File: src/rtl/board_port_arbiter.sv
// Arbitrates the shared board-memory port between the game FSM (G), the victory checker (C)
// and the display scanner (D), and returns read data tagged to the requester that issued it.
module board_port_arbiter #(
  parameter int ROW_BITS     = 3,
  parameter int COL_BITS     = 3,
  parameter int READ_LATENCY = 1,
  parameter int STARVE_LIMIT = 15
) (
  input  logic                clk,
  input  logic                rst_n,
  input  logic                g_req,
  input  logic [ROW_BITS-1:0] g_row,
  input  logic [COL_BITS-1:0] g_col,
  input  logic                g_write,
  input  logic [1:0]          g_wdata,
  output logic                g_gnt,
  output logic                g_rvalid,
  input  logic                c_req,
  input  logic [ROW_BITS-1:0] c_row,
  input  logic [COL_BITS-1:0] c_col,
  output logic                c_gnt,
  output logic                c_rvalid,
  input  logic                d_req,
  input  logic [ROW_BITS-1:0] d_row,
  input  logic [COL_BITS-1:0] d_col,
  output logic                d_gnt,
  output logic                d_rvalid,
  output logic [ROW_BITS-1:0] mem_row,
  output logic [COL_BITS-1:0] mem_col,
  output logic                mem_write,
  output logic [1:0]          mem_wdata,
  input  logic [1:0]          mem_rdata,
  output logic [1:0]          rdata,
  output logic                d_promoted
);

  typedef enum logic [1:0] {
    TAG_NONE = 2'd0,
    TAG_G    = 2'd1,
    TAG_C    = 2'd2,
    TAG_D    = 2'd3
  } tag_t;

  localparam logic [7:0] LIMIT = 8'(STARVE_LIMIT);

  tag_t                tag_pipe [READ_LATENCY];
  tag_t                push_tag;
  tag_t                ret_tag;
  logic [ROW_BITS-1:0] row_q;
  logic [COL_BITS-1:0] col_q;
  logic [7:0]          starve_cnt;
  logic [7:0]          starve_nxt;
  logic                promoted_q;

  // Grants are suppressed while reset is held so nothing reaches the memory port.
  always_comb begin
    g_gnt = 1'b0;
    c_gnt = 1'b0;
    d_gnt = 1'b0;
    if (rst_n) begin
      if (!promoted_q) begin
        if (g_req)      g_gnt = 1'b1;
        else if (c_req) c_gnt = 1'b1;
        else if (d_req) d_gnt = 1'b1;
      end else begin
        if (g_req && g_write)       g_gnt = 1'b1;
        else if (d_req)             d_gnt = 1'b1;
        else if (g_req && !g_write) g_gnt = 1'b1;
        else if (c_req)             c_gnt = 1'b1;
      end
    end
  end

  always_comb begin
    mem_row   = row_q;
    mem_col   = col_q;
    mem_write = g_gnt & g_write;
    mem_wdata = g_gnt ? g_wdata : 2'b00;
    push_tag  = TAG_NONE;
    if (g_gnt) begin
      mem_row  = g_row;
      mem_col  = g_col;
      push_tag = g_write ? TAG_NONE : TAG_G;
    end else if (c_gnt) begin
      mem_row  = c_row;
      mem_col  = c_col;
      push_tag = TAG_C;
    end else if (d_gnt) begin
      mem_row  = d_row;
      mem_col  = d_col;
      push_tag = TAG_D;
    end
  end

  // Address shadow keeps the port stable on idle cycles.
  always_ff @(posedge clk or negedge rst_n) begin
    if (!rst_n) begin
      row_q <= '0;
      col_q <= '0;
    end else if (g_gnt || c_gnt || d_gnt) begin
      row_q <= mem_row;
      col_q <= mem_col;
    end
  end

  always_ff @(posedge clk or negedge rst_n) begin
    if (!rst_n) begin
      for (int i = 0; i < READ_LATENCY; i++) tag_pipe[i] <= TAG_NONE;
    end else begin
      tag_pipe[0] <= push_tag;
      for (int i = 1; i < READ_LATENCY; i++) tag_pipe[i] <= tag_pipe[i-1];
    end
  end

  always_comb begin
    ret_tag  = tag_pipe[READ_LATENCY-1];
    g_rvalid = (ret_tag == TAG_G);
    c_rvalid = (ret_tag == TAG_C);
    d_rvalid = (ret_tag == TAG_D);
    rdata    = mem_rdata;
  end

  // Promotion is computed from the next count so D wins on the cycle after the limit-th denial.
  always_comb begin
    starve_nxt = 8'd0;
    if (d_req && !d_gnt) begin
      starve_nxt = (starve_cnt >= LIMIT) ? LIMIT : starve_cnt + 8'd1;
    end
  end

  always_ff @(posedge clk or negedge rst_n) begin
    if (!rst_n) begin
      starve_cnt <= 8'd0;
      promoted_q <= 1'b0;
    end else begin
      starve_cnt <= starve_nxt;
      promoted_q <= (starve_nxt == LIMIT);
    end
  end

  assign d_promoted = promoted_q;

endmodule

File: config.mk
export PLATFORM = ihp-sg13g2
export DESIGN_NAME = board_port_arbiter
export DESIGN_NICKNAME = d
export VERILOG_FILES = /design/src/rtl/board_port_arbiter.sv
export SDC_FILE = /design/constraint.sdc
export NUM_CORES = 1
export LEC_CHECK = 0
export BUFFER_PORTS_ARGS = -buffer_cell sg13g2_buf_2
export CORE_AREA = 20 20 83 86
export DETAILED_ROUTE_END_ITERATION = 8
export DIE_AREA = 0 0 103 106
export PLACE_DENSITY = 0.69
export SYNTH_ARGS = -nofsm -noshare
export SYNTH_HDL_FRONTEND = slang
export SYNTH_SLANG_ARGS = --single-unit
export TNS_END_PERCENT = 30
File: constraint.sdc
create_clock -name clk -period 1.7 [get_ports clk]
set_input_delay 0.17 -clock clk [delete_from_list [all_inputs] [get_ports clk]]
set_output_delay 0.17 -clock clk [all_outputs]
set_load 0.02 [all_outputs]
[Yosys cells after proc, flatten, opt, wreduce, memory -nomap -nowiden]
Index checks and enable logic that the tools add are counted.
Operators by class
  bitwise operators: 1
  shift-type cells: 0
  multiplexer cells: 32
  divide/modulo/power cells: 0
  order comparisons: 1
  add/subtract/negate cells: 1
  multipliers: 0
  equality and inequality tests: 4
  reductions and logical operators: 7
Operators by type and width (number)
  $mux 1: 20
  $mux 3: 6
  $mux 8: 2
  $add 8x1->8 const B: 1
  $eq 8x4->1 const B: 1
  $ge 8x4->1 const B: 1
  $mux 2: 4
  $eq 2x2->1 const B: 2
  $logic_and 1x1->1: 3
  $eq 2x1->1 const B: 1
  $logic_not 1->1: 2
  $logic_or 1x1->1: 2
  $and 1x1->1: 1
Word-level totals
  ROM bits: 0
  flip-flop bits (word level): 17
  bits in latches: 0
  memories: 0
  bits in writable memories: 0

[Logic depth before layout (Yosys ltp)]
Gate-level depths: netlist of run 1.
  depth after elaboration: 9
  mapped depth: 5

[Least setup slack after synthesis of run 1]
Ideal clock, no wire load.
  kind: reg2out
  start: reg promoted_q, in the netlist d_promoted
  end: out mem_col[0]
  buffers on the path: 1
  arrival time: 0.984 ns
  slack: 0.546 ns
  cell stages (with the launch flop): 6
  data required time: 1.530 ns
  cells stage by stage: dfrbpq_1 and2_2 and3_1 buf_1 a22oi_1 a221oi_1
On the way
  word-level cells in the longest chain between the ends: 5
Ends and longest elaborated chain
  from (decl): line 53  | logic promoted_q;
  from (signal assigned): line 137  | promoted_q <= (starve_nxt == LIMIT);
  $mux 1: line 61  | if (!promoted_q) begin
  $mux 1: line 60  | if (rst_n) begin
  $mux 3: line 88  | end else if (d_gnt) begin
  $mux 3: line 84  | end else if (c_gnt) begin
  $mux 3 (*): line 80  | if (g_gnt) begin
  to (decl): line 29  | output logic [COL_BITS-1:0] mem_col,
Mark *: on every way between the ends. The rest lies on a longest branch, timed or not.

[Final worst setup path of run 1]
  start: reg promoted_q, in the netlist d_promoted
  end: out mem_row[0]
On the way
  word-level cells in the longest chain between the ends: 5
Ends and longest elaborated chain
  $mux 1: line 61
  $mux 1: line 60
  $mux 3: line 88
  $mux 3: line 84
  $mux 3 (*): line 80
  to (decl): line 28  | output logic [ROW_BITS-1:0] mem_row,
Marks and branches as above.

==> impl_metrics.ini, run 1 <==
[run_status]
status = finished, final reports clean

[critical_path]
critical_path.cell_chain = and2_2, o21ai_1, a22oi_1, a221oi_1, buf_2
critPathMaxFanout = 6
cp_slowest_stage_delay_ps = 290
crit_arrival_ps = 1290
worstReg2RegEnd = col_q[2]$_DFFE_PN0P_
cp-end-kind = output port
reg2reg_setup_slack_ps = 590
path_buf_inv = 1
r2r_cells = 4
path_delay_family = compound AO/OA/AOI/OAI gates
r2r-start = d_promoted$_DFF_PN0_
start_kind = register
worst-setup-path-type = register to output port
slowest_stage = o21ai_1
required_ps = 1530

[logic_synthesis]
ys_types = 20
syn_area_mm2 = 0.00150
syn_inst = 101
synthTopCellsByArea = dfrbpq_1 43%, a221oi_1 17%, and2_1 5.5%
ys_warn_count = 1
synth.net_count = 129
seq_area_frac_synth_pct = 42.6
synth-seq-cells = 13
synth.top_cell.area_share_pct = 42.6
avgSynthCellArea_um2 = 14.8
synth_top_cell_by_area = dfrbpq_1

[cells_and_area]
antenna_cells = 0
drive_gt1_share_pct = 32.9
final_nets = 175
n_fill_cell = 242
area_growth_syn_to_layout_pct = 26.7

[clocking]
postCtsSetupBuffers = 0
clockBufferDepth = 2
hold_buffers = 0
cts_tree = built
cts.sinks = 13
clk_pin_slew_worst_paths_ps = 80
insertion_delay_ps = 170
clock-root-buffer = buf_2
cts_made_buffers = 3
htreeDepth = 1
cts-resized-gates = 0

[placed_design]
io_buffers = 41
place_congestion = 0.587
dp_hpwl_um = 3150

[sta]
drv_fanout = 0
slew_viol_final = 0
hold_viol_final = 0
worst_pin_slew_ps = 394
fmax_mhz = 683
final.period_utilization_pct = 86.2
rsz0062_at_grt = false
max_slew_margin_pct = 84.3
fin_tns_setup_ps = 0
layout_min_cycle_time_ps = 1460
fin_worst_skew_ps = 5.01
setup_viol = 0

[global_route]
first_global_vias = 934
track_usage_pct = 4.76
grt_start_max_net_pins = 9
gr-total-overflow = 0
grt_pass1_wl_um = 5770
antenna_found_initial = 0

[floorplanning]
coreArea_mm2 = 0.00377
fp.dieArea_mm2 = 0.0109
initial_core_util_pct = 39.6
die_h_um = 106
ios = 46
die_w_um = 103
nWellTaps = 0
num_rows = 16

[power_and_ir_drop]
vdd_drop_max_mv = 1.67
p_leak_nw = 123
p_per_area_mw_per_mm2 = 351
total_power_uw = 665

[route]
first_iter_violations = 66
vias = 934
drt-total-wl_um = 3760
ant_nets = 0
viasPerCell = 6.40
drtPass1Iterations = 4
route.detailed.drc = 0
wl_per_cell_um = 25.8

[hold_path]
holdCritStartpoint = g_row[1]
holdPathEnd = row_q[1]$_DFFE_PN0P_
hp-class = input pin to register
whs_path_depth = 3

[flow_run]
maxCapViolations = 0
## layer usage
| metal | track usage (%) | wire length, µm | part of all wire (%) |
|---|---|---|---|
| Metal5 | 0 | 11 | 0.29 |
| Metal2 | 11.4 | 1710 | 45 |
| Metal3 | 8.00 | 1900 | 50 |
| Metal4 | 0.184 | 139 | 3.7 |
## cell usage after synthesis (all sizes together)
| cell type | count |
|---|---|
| dfrbpq | 13 |
| and3 | 1 |
| nor2b | 2 |
| nand2 | 4 |
| and2 | 10 |
| a21o | 1 |
| inv | 11 |
| a21oi | 6 |
| a22oi | 6 |
| nor3 | 4 |
| buf | 7 |
| a221oi | 18 |
| o21ai | 4 |
| nor2 | 11 |
| nand3 | 3 |
## worst max-delay path by stage
stage                    startpoint    endpoint  slack, ps  depth (start not counted)
3_3_place_gp                  d_req  mem_row[0]        400                          6
4_1_cts        d_promoted$_DFF_PN0_  mem_col[1]        230                          5
5_1_grt        d_promoted$_DFF_PN0_  mem_row[0]        110                          5
3_5_place_dp                  g_req  mem_col[1]        370                          6
6_report       d_promoted$_DFF_PN0_  mem_row[0]        240                          5
2_1_floorplan  d_promoted$_DFF_PN0_  mem_col[0]        550                          5
## logic make-up after synthesis
family,share of synthesized area (%)
buffers and inverters,7.77
DFF,42.6
AOI/OAI and AO/OA,29.1
and+or+nand+nor,20.5
## report_power, final
group	internal [mW]	switching, mW	total, mW
clock network	0.0373	0.0637	0.101
registers	0.428	0.0100	0.438
logic	0.0556	0.0697	0.125
## sequential cells by signal (all words and copies together), names as in the netlist
name,flops
col_q,3
d_promoted,1
ret_tag,2
row_q,3
starve_cnt,4
## placed cells by master (no fill, tap or decap)
cell / synthesis / routed
and2_2: 1 / 1
a221oi_1: 18 / 18
and3_1: 1 / 1
dfrbpq_1: 13 / 13
nor2_1: 11 / 11
and2_1: 9 / 9
a22oi_1: 6 / 6
nor3_2: 1 / 1
inv_1: 11 / 12
buf_1: 4 / 7
a21oi_1: 5 / 5
nand2_1: 3 / 3
a21oi_2: 1 / 1
a21o_1: 1 / 1
buf_2: 3 / 44
nand2_2: 1 / 1
nor2b_1: 2 / 2
nand3_1: 3 / 3
o21ai_1: 4 / 4
nor3_1: 3 / 3
## cell type report
class,instances,area (µm²),share of cell area (%)
clock buffer,3,27.2,1.44
sequential,13,637,33.6
clock inverter,1,5.44,0.287
multi-input combinational,70,742,39.2
timing repair buffer,48,423,22.3
inverter,11,59.9,3.16
## per-stage QoR
step / utilization (%) / area [µm²] / worst slack [ps] / std cells / hold slack (ps)
6_report: 50.2 / 1890 / 235 / 146 / 181
5_1_grt: 50.2 / 1890 / 109 / 146 / 173
4_1_cts: 50.2 / 1890 / 229 / 146 / 178
3_5_place_dp: 49.3 / 1860 / 371 / 142 / 314
3_3_place_gp: 49.3 / 1860 / 399 / 142 / 308
2_1_floorplan: - / 1500 / 546 / 101 / 267
## worst register-to-register path, delay by kind of cell (launching register included)
kind / cells / stage delay (ps)
and+or+nand+nor: 1 / 110
DFF: 1 / 220
AOI/OAI and AO/OA: 3 / 640
No activity file was read; power rests on OpenSTA's default activity.
==> run 2: changes to the inputs <==
--- a/config.mk
+++ b/config.mk
@@ -5,11 +5,12 @@
 export SDC_FILE = /design/constraint.sdc
 export NUM_CORES = 1
 export LEC_CHECK = 0
+export ABC_AREA = 1
 export BUFFER_PORTS_ARGS = -buffer_cell sg13g2_buf_2
-export CORE_AREA = 20 20 83 86
+export CORE_AREA = 18 18 81 84
 export DETAILED_ROUTE_END_ITERATION = 8
-export DIE_AREA = 0 0 103 106
-export PLACE_DENSITY = 0.69
+export DIE_AREA = 0 0 99 102
+export PLACE_DENSITY = 0.68
 export SYNTH_ARGS = -nofsm -noshare
 export SYNTH_HDL_FRONTEND = slang
 export SYNTH_SLANG_ARGS = --single-unit
==> run 2 against run 1 <==
  * Synthesized cell count rose by 12%
  * Clock power barely moved
  * Area after synthesis fell by 2.2%
  * Via count fell by 14%
  * Die area fell by 7.5%
  * Largest power group unchanged
  * Combinational power rose by 7%
  * Setup slack improved by 50 ps
  * Sequential power rose by 3%
  * Register-to-register slack improved by 40 ps
  * Critical path depth rose by 3
==> impl_metrics.ini, run 2 <==
[global_route]
gr-total-overflow = 0
grt_pass1_wl_um = 5310
track_usage_pct = 4.78
grt_start_max_net_pins = 9
antenna_found_initial = 0
first_global_vias = 878

[sta]
fin_worst_skew_ps = 3.69
fin_tns_setup_ps = 0
fmax_mhz = 707
rsz0062_at_grt = false
final.period_utilization_pct = 83.2
worst_pin_slew_ps = 184
layout_min_cycle_time_ps = 1410
max_slew_margin_pct = 92.7
slew_viol_final = 0
hold_viol_final = 0
drv_fanout = 0
setup_viol = 0

[run_status]
status = finished, final reports clean

[placed_design]
dp_hpwl_um = 2900
place_congestion = 0.499
io_buffers = 41

[cells_and_area]
antenna_cells = 0
drive_gt1_share_pct = 35.8
largest-register = starve_cnt
final_util_pct = 46.3
final_nets = 188
final_common_cell = buf_2
area_growth_syn_to_layout_pct = 26.9
largest_reg_flops = 4
final_cell_mix = 44 x buf_2, 39 x nand2_1, 14 x nand3_1, 14 x inv_1, 13 x dfrbpq_1
top_regs = starve_cnt (4), col_q (3), row_q (3)

[route]
wl_per_cell_um = 21.4
ant_nets = 0
viasPerCell = 5.05
drtPass1Iterations = 4
vias = 803
drt-total-wl_um = 3410
route.detailed.drc = 0
first_iter_violations = 37

[floorplanning]
die_w_um = 99
ios = 46
coreArea_mm2 = 0.00401
initial_core_util_pct = 36.5
fp.dieArea_mm2 = 0.0101
die_h_um = 102
nWellTaps = 0
num_rows = 17

[critical_path]
worst-setup-path-type = register to output port
start_kind = register
required_ps = 1530
crit_arrival_ps = 1240
critPathMaxFanout = 8
reg2reg_setup_slack_ps = 630
cp-end-kind = output port

[power_and_ir_drop]
pwr-share-comb_pct = 19.5
p_sw_uw = 146
p_leak_nw = 143
switching_share_pct = 21.4
power.internal_uw = 538
clkPwrFrac_pct = 14.9
p_per_area_mw_per_mm2 = 369
seq_power_share_pct = 65.6
total_power_uw = 685
vdd_drop_max_mv = 3.84

[logic_synthesis]
syn_area_mm2 = 0.00146
seq_area_frac_synth_pct = 43.5
synth_flop_cell = dfrbpq_1
synth_common_cells = 39 x nand2_1, 14 x nand3_1, 13 x dfrbpq_1, 13 x inv_1, 7 x a21oi_1
synth-seq-cells = 13
avgSynthCellArea_um2 = 12.9
synth.net_count = 141
ys_warn_count = 1
ys_types = 17
synth_top_cell_by_area = dfrbpq_1
synth.top_cell.area_share_pct = 43.5
yosysMostFrequentCell = nand2_1
synthTopCellsByArea = dfrbpq_1 44%, nand2_1 19%, nand3_1 8.7%
syn_inst = 113

[clocking]
cts_tree = built
clockBufferDepth = 2
clock-root-buffer = buf_2
cts.sinks = 13
postCtsSetupBuffers = 0
insertion_delay_ps = 180
cts_made_buffers = 3
hold_buffers = 0
cts-resized-gates = 0
clk_pin_slew_worst_paths_ps = 80
htreeDepth = 1

[flow_run]
maxCapViolations = 0

[hold_path]
hp-class = input pin to register
## run 2: through the flow
| step | hold slack [ps] | worst slack [ps] | cells | area (µm²) |
|---|---|---|---|---|
| 6_report | 158 | 285 | 159 | 1860 |
| 3_3_place_gp | 306 | 493 | 155 | 1820 |
| 3_5_place_dp | 308 | 435 | 155 | 1820 |
| 2_1_floorplan | 251 | 689 | 113 | 1460 |
| 4_1_cts | 153 | 272 | 159 | 1860 |
| 5_1_grt | 145 | 101 | 159 | 1860 |
## run 2: metal layers
layer | wire, µm | part of all wire, % | global-route usage [%] | vias to the layer above
Metal5 | 0 | 0 | 0 | -
Metal4 | 21 | 0.62 | 0 | 0
Metal3 | 1420 | 42 | 7.40 | 8
Metal2 | 1960 | 58 | 12.2 | 346
Metal1 | - | - | - | 449
## run 2: path summary, 6_finish.rpt
kind,startpoint,end,cells after the start
max,d_promoted$_DFF_PN0_,mem_col[1],8
min,g_write,ret_tag[0]$_DFF_PN0_,2
max reg2reg,d_promoted$_DFF_PN0_,col_q[1]$_DFFE_PN0P_,7
min reg2reg,starve_cnt[3]$_DFF_PN0_,d_promoted$_DFF_PN0_,2
max in group asynchronous,rst_n,ret_tag[1]$_DFF_PN0_,3
min in group asynchronous,rst_n,d_promoted$_DFF_PN0_,1
## run 2: power by group through the flow
stage	Combinational, mW	Sequential [mW]	Clock [mW]
floorplan	0.0799	0.457	0
global placement	0.133	0.457	0
detailed placement	0.135	0.457	0
CTS	0.136	0.449	0.105
global route	0.151	0.449	0.118
finish	0.134	0.449	0.102
## run 2: logic make-up (layout without fill, tap and decap cells)
group	Yosys count	in the layout	share of synthesized area, %
AOI/OAI and AO/OA	11	11	7.57
xor gates and xnor gates	1	1	0.993
buffers and inverters	20	66	9.55
DFF	13	13	43.5
and+or+nand+nor	68	68	38.3
## run 2: cell type report
type	count	area (µm²)
fill	257	2150
clock buffer	3	27.2
multi-input combinational	80	686
timing repair buffer	46	408
clock inverter	1	5.44
sequential	13	637
inverter	16	92.5
## run 2: critical path: stages, from the launching register on
cell and delay (ps):
dfrbpq_1 230, nand3_1 60, nand2_2 120, nor2b_2 180, buf_1 200, a21oi_1 70, nand2_1 60, nand2_1 50
buf_2 100
==> run 3: changes to the inputs <==
==> constraint.sdc (replaced) <==
create_clock -name clk -period 1.4 [get_ports clk]
set_input_delay 0.14 -clock clk [delete_from_list [all_inputs] [get_ports clk]]
set_output_delay 0.14 -clock clk [all_outputs]
set_load 0.02 [all_outputs]
==> run 3 against run 2 <==
  * Routed wire length down 0.62%
  * Final cell count rose by 4.4%
  * Non-clock buffer count is 7 higher
  * Via count is 2.9% higher
  * Critical path type unchanged
  * Critical endpoint is now mem_col[2]
  * Highest routed layer unchanged
==> impl_metrics.ini, run 3 (synthesized netlist as in run 2, its figures left out) <==
[cells_and_area]
largest-register = starve_cnt
top_regs = starve_cnt (4), col_q (3), row_q (3)
antenna_cells = 0
drive_gt1_share_pct = 34.9
largest_reg_flops = 4
area_growth_syn_to_layout_pct = 30.5
final_cell_mix = 45 x buf_2, 39 x nand2_1, 14 x nand3_1, 14 x inv_1, 13 x dfrbpq_1
final_nets = 195
final_common_cell = buf_2

[sta]
fin_worst_skew_ps = 5.01
worst_pin_slew_ps = 185
hold_viol_final = 0
fmax_mhz = 802
rsz0062_at_grt = false
max_slew_margin_pct = 92.6
slew_viol_final = 0
fin_tns_setup_ps = 0
drv_fanout = 0
final.period_utilization_pct = 89.1
setup_viol = 0
fin_hold_ws_ps = 141
layout_min_cycle_time_ps = 1250

[critical_path]
cp_slowest_stage_delay_ps = 230
slowest_stage = dfrbpq_1
required_ps = 1260
critical_path.cell_chain = inv_1, a21oi_2, nand2_2, nand2_1, nand3_1, nand2_1, nand2_1, buf_2
cp_common_cell = nand2_1
worst-setup-path-type = register to output port
r2r-start = d_promoted$_DFF_PN0_
start_kind = register
reg2reg_setup_slack_ps = 340
worstReg2RegEnd = d_promoted$_DFF_PN0_
critPathMaxFanout = 8
crit_arrival_ps = 1110
cp-end-kind = output port
r2r_cells = 9

[clocking]
clockBufferDepth = 2
cts_tree = built
clock-root-buffer = buf_2
clk_pin_slew_worst_paths_ps = 80
insertion_delay_ps = 170
cts.sinks = 13
htreeDepth = 1
cts_made_buffers = 3

[placed_design]
io_buffers = 41
dp_hpwl_um = 2860
place_congestion = 0.509

[floorplanning]
nWellTaps = 0
num_rows = 17
coreArea_mm2 = 0.00401
die_h_um = 102
fp.dieArea_mm2 = 0.0101
initial_core_util_pct = 36.5
die_w_um = 99
ios = 46

[global_route]
track_usage_pct = 4.47
gr-total-overflow = 0
antenna_found_initial = 0
first_global_vias = 756
grt_pass1_wl_um = 4980
grt_start_max_net_pins = 9

[route]
drt-total-wl_um = 3380
ant_nets = 0
route.detailed.drc = 0
first_iter_violations = 40
wl_per_cell_um = 20.4
viasPerCell = 4.98
vias = 826
drtPass1Iterations = 4

[hold_path]
holdPathEnd = row_q[1]$_DFFE_PN0P_
hp-class = input pin to register
holdCritStartpoint = g_row[1]
whs_path_depth = 3

[power_and_ir_drop]
p_per_area_mw_per_mm2 = 437
vdd_drop_max_mv = 5.59
p_leak_nw = 141

[run_status]
status = finished, final reports clean

[flow_run]
maxCapViolations = 0
## run 3: cell types whose count changed in the layout (fill, tap and decap cells not counted), sizes merged
| cell | change |
|---|---|
| buf | +7 |
## run 3: through the flow
stage                     area [µm²]  utilization, %  worst slack [ps]  total power [mW]  std cells
after detailed placement        1820            45.5               210             0.720        155
after global placement          1820            45.5               253             0.716        155
after CTS                       1860            46.3              43.2             0.834        159
final                           1910            47.6               153             0.834        166
after global routing            1910            47.6              17.6             0.871        166
after floorplan                 1460               -               419             0.652        113
## run 3: worst max-delay path: cells and delay by family, from the launching register on
family / cells / cell delay, ps
DFF: 1 / 230
buffers and inverters: 2 / 150
and+or+nand+nor: 5 / 430
AOI/OAI and AO/OA: 1 / 140
## run 3: repair_timing
item,in CTS,in global routing
hold buffers,0,0
setup buffers,0,7
endpoints found under the setup margin,0,5
resized for setup,0,1
## run 3: power breakdown
part           total [mW]  switching [mW]  internal (mW)
logic               0.167          0.0946         0.0729
clock network       0.121          0.0758         0.0453
registers           0.546         0.00773          0.538
## run 3: how the worst max path moves through the flow
| stage | startpoint | endpoint | slack [ps] |
|---|---|---|---|
| finish | d_promoted$_DFF_PN0_ | mem_col[2] | 150 |
| CTS | d_promoted$_DFF_PN0_ | mem_row[2] | 40 |
| global placement | d_req | mem_col[1] | 250 |
| global route | d_promoted$_DFF_PN0_ | mem_col[2] | 20 |
| floorplan | d_promoted$_DFF_PN0_ | mem_row[1] | 420 |
| detailed placement | d_req | mem_row[2] | 210 |
## run 3: layer usage
metal	track usage (%)	routed length (µm)	share of wire, %	vias to the layer above
Metal1	-	-	-	463
Metal2	11.8	1940	57	355
Metal3	6.61	1420	42	8
Metal4	0	24	0.71	0
Metal5	0	0	0	-
## run 3: cell type report
class                           count  area [µm²]
Multi-Input combinational cell     80         686
Fill cell                         246        2100
Clock inverter                      1        5.44
Timing Repair Buffer               53         461
Inverter                           16        92.5
Clock buffer                        3        27.2
Sequential cell                    13         637
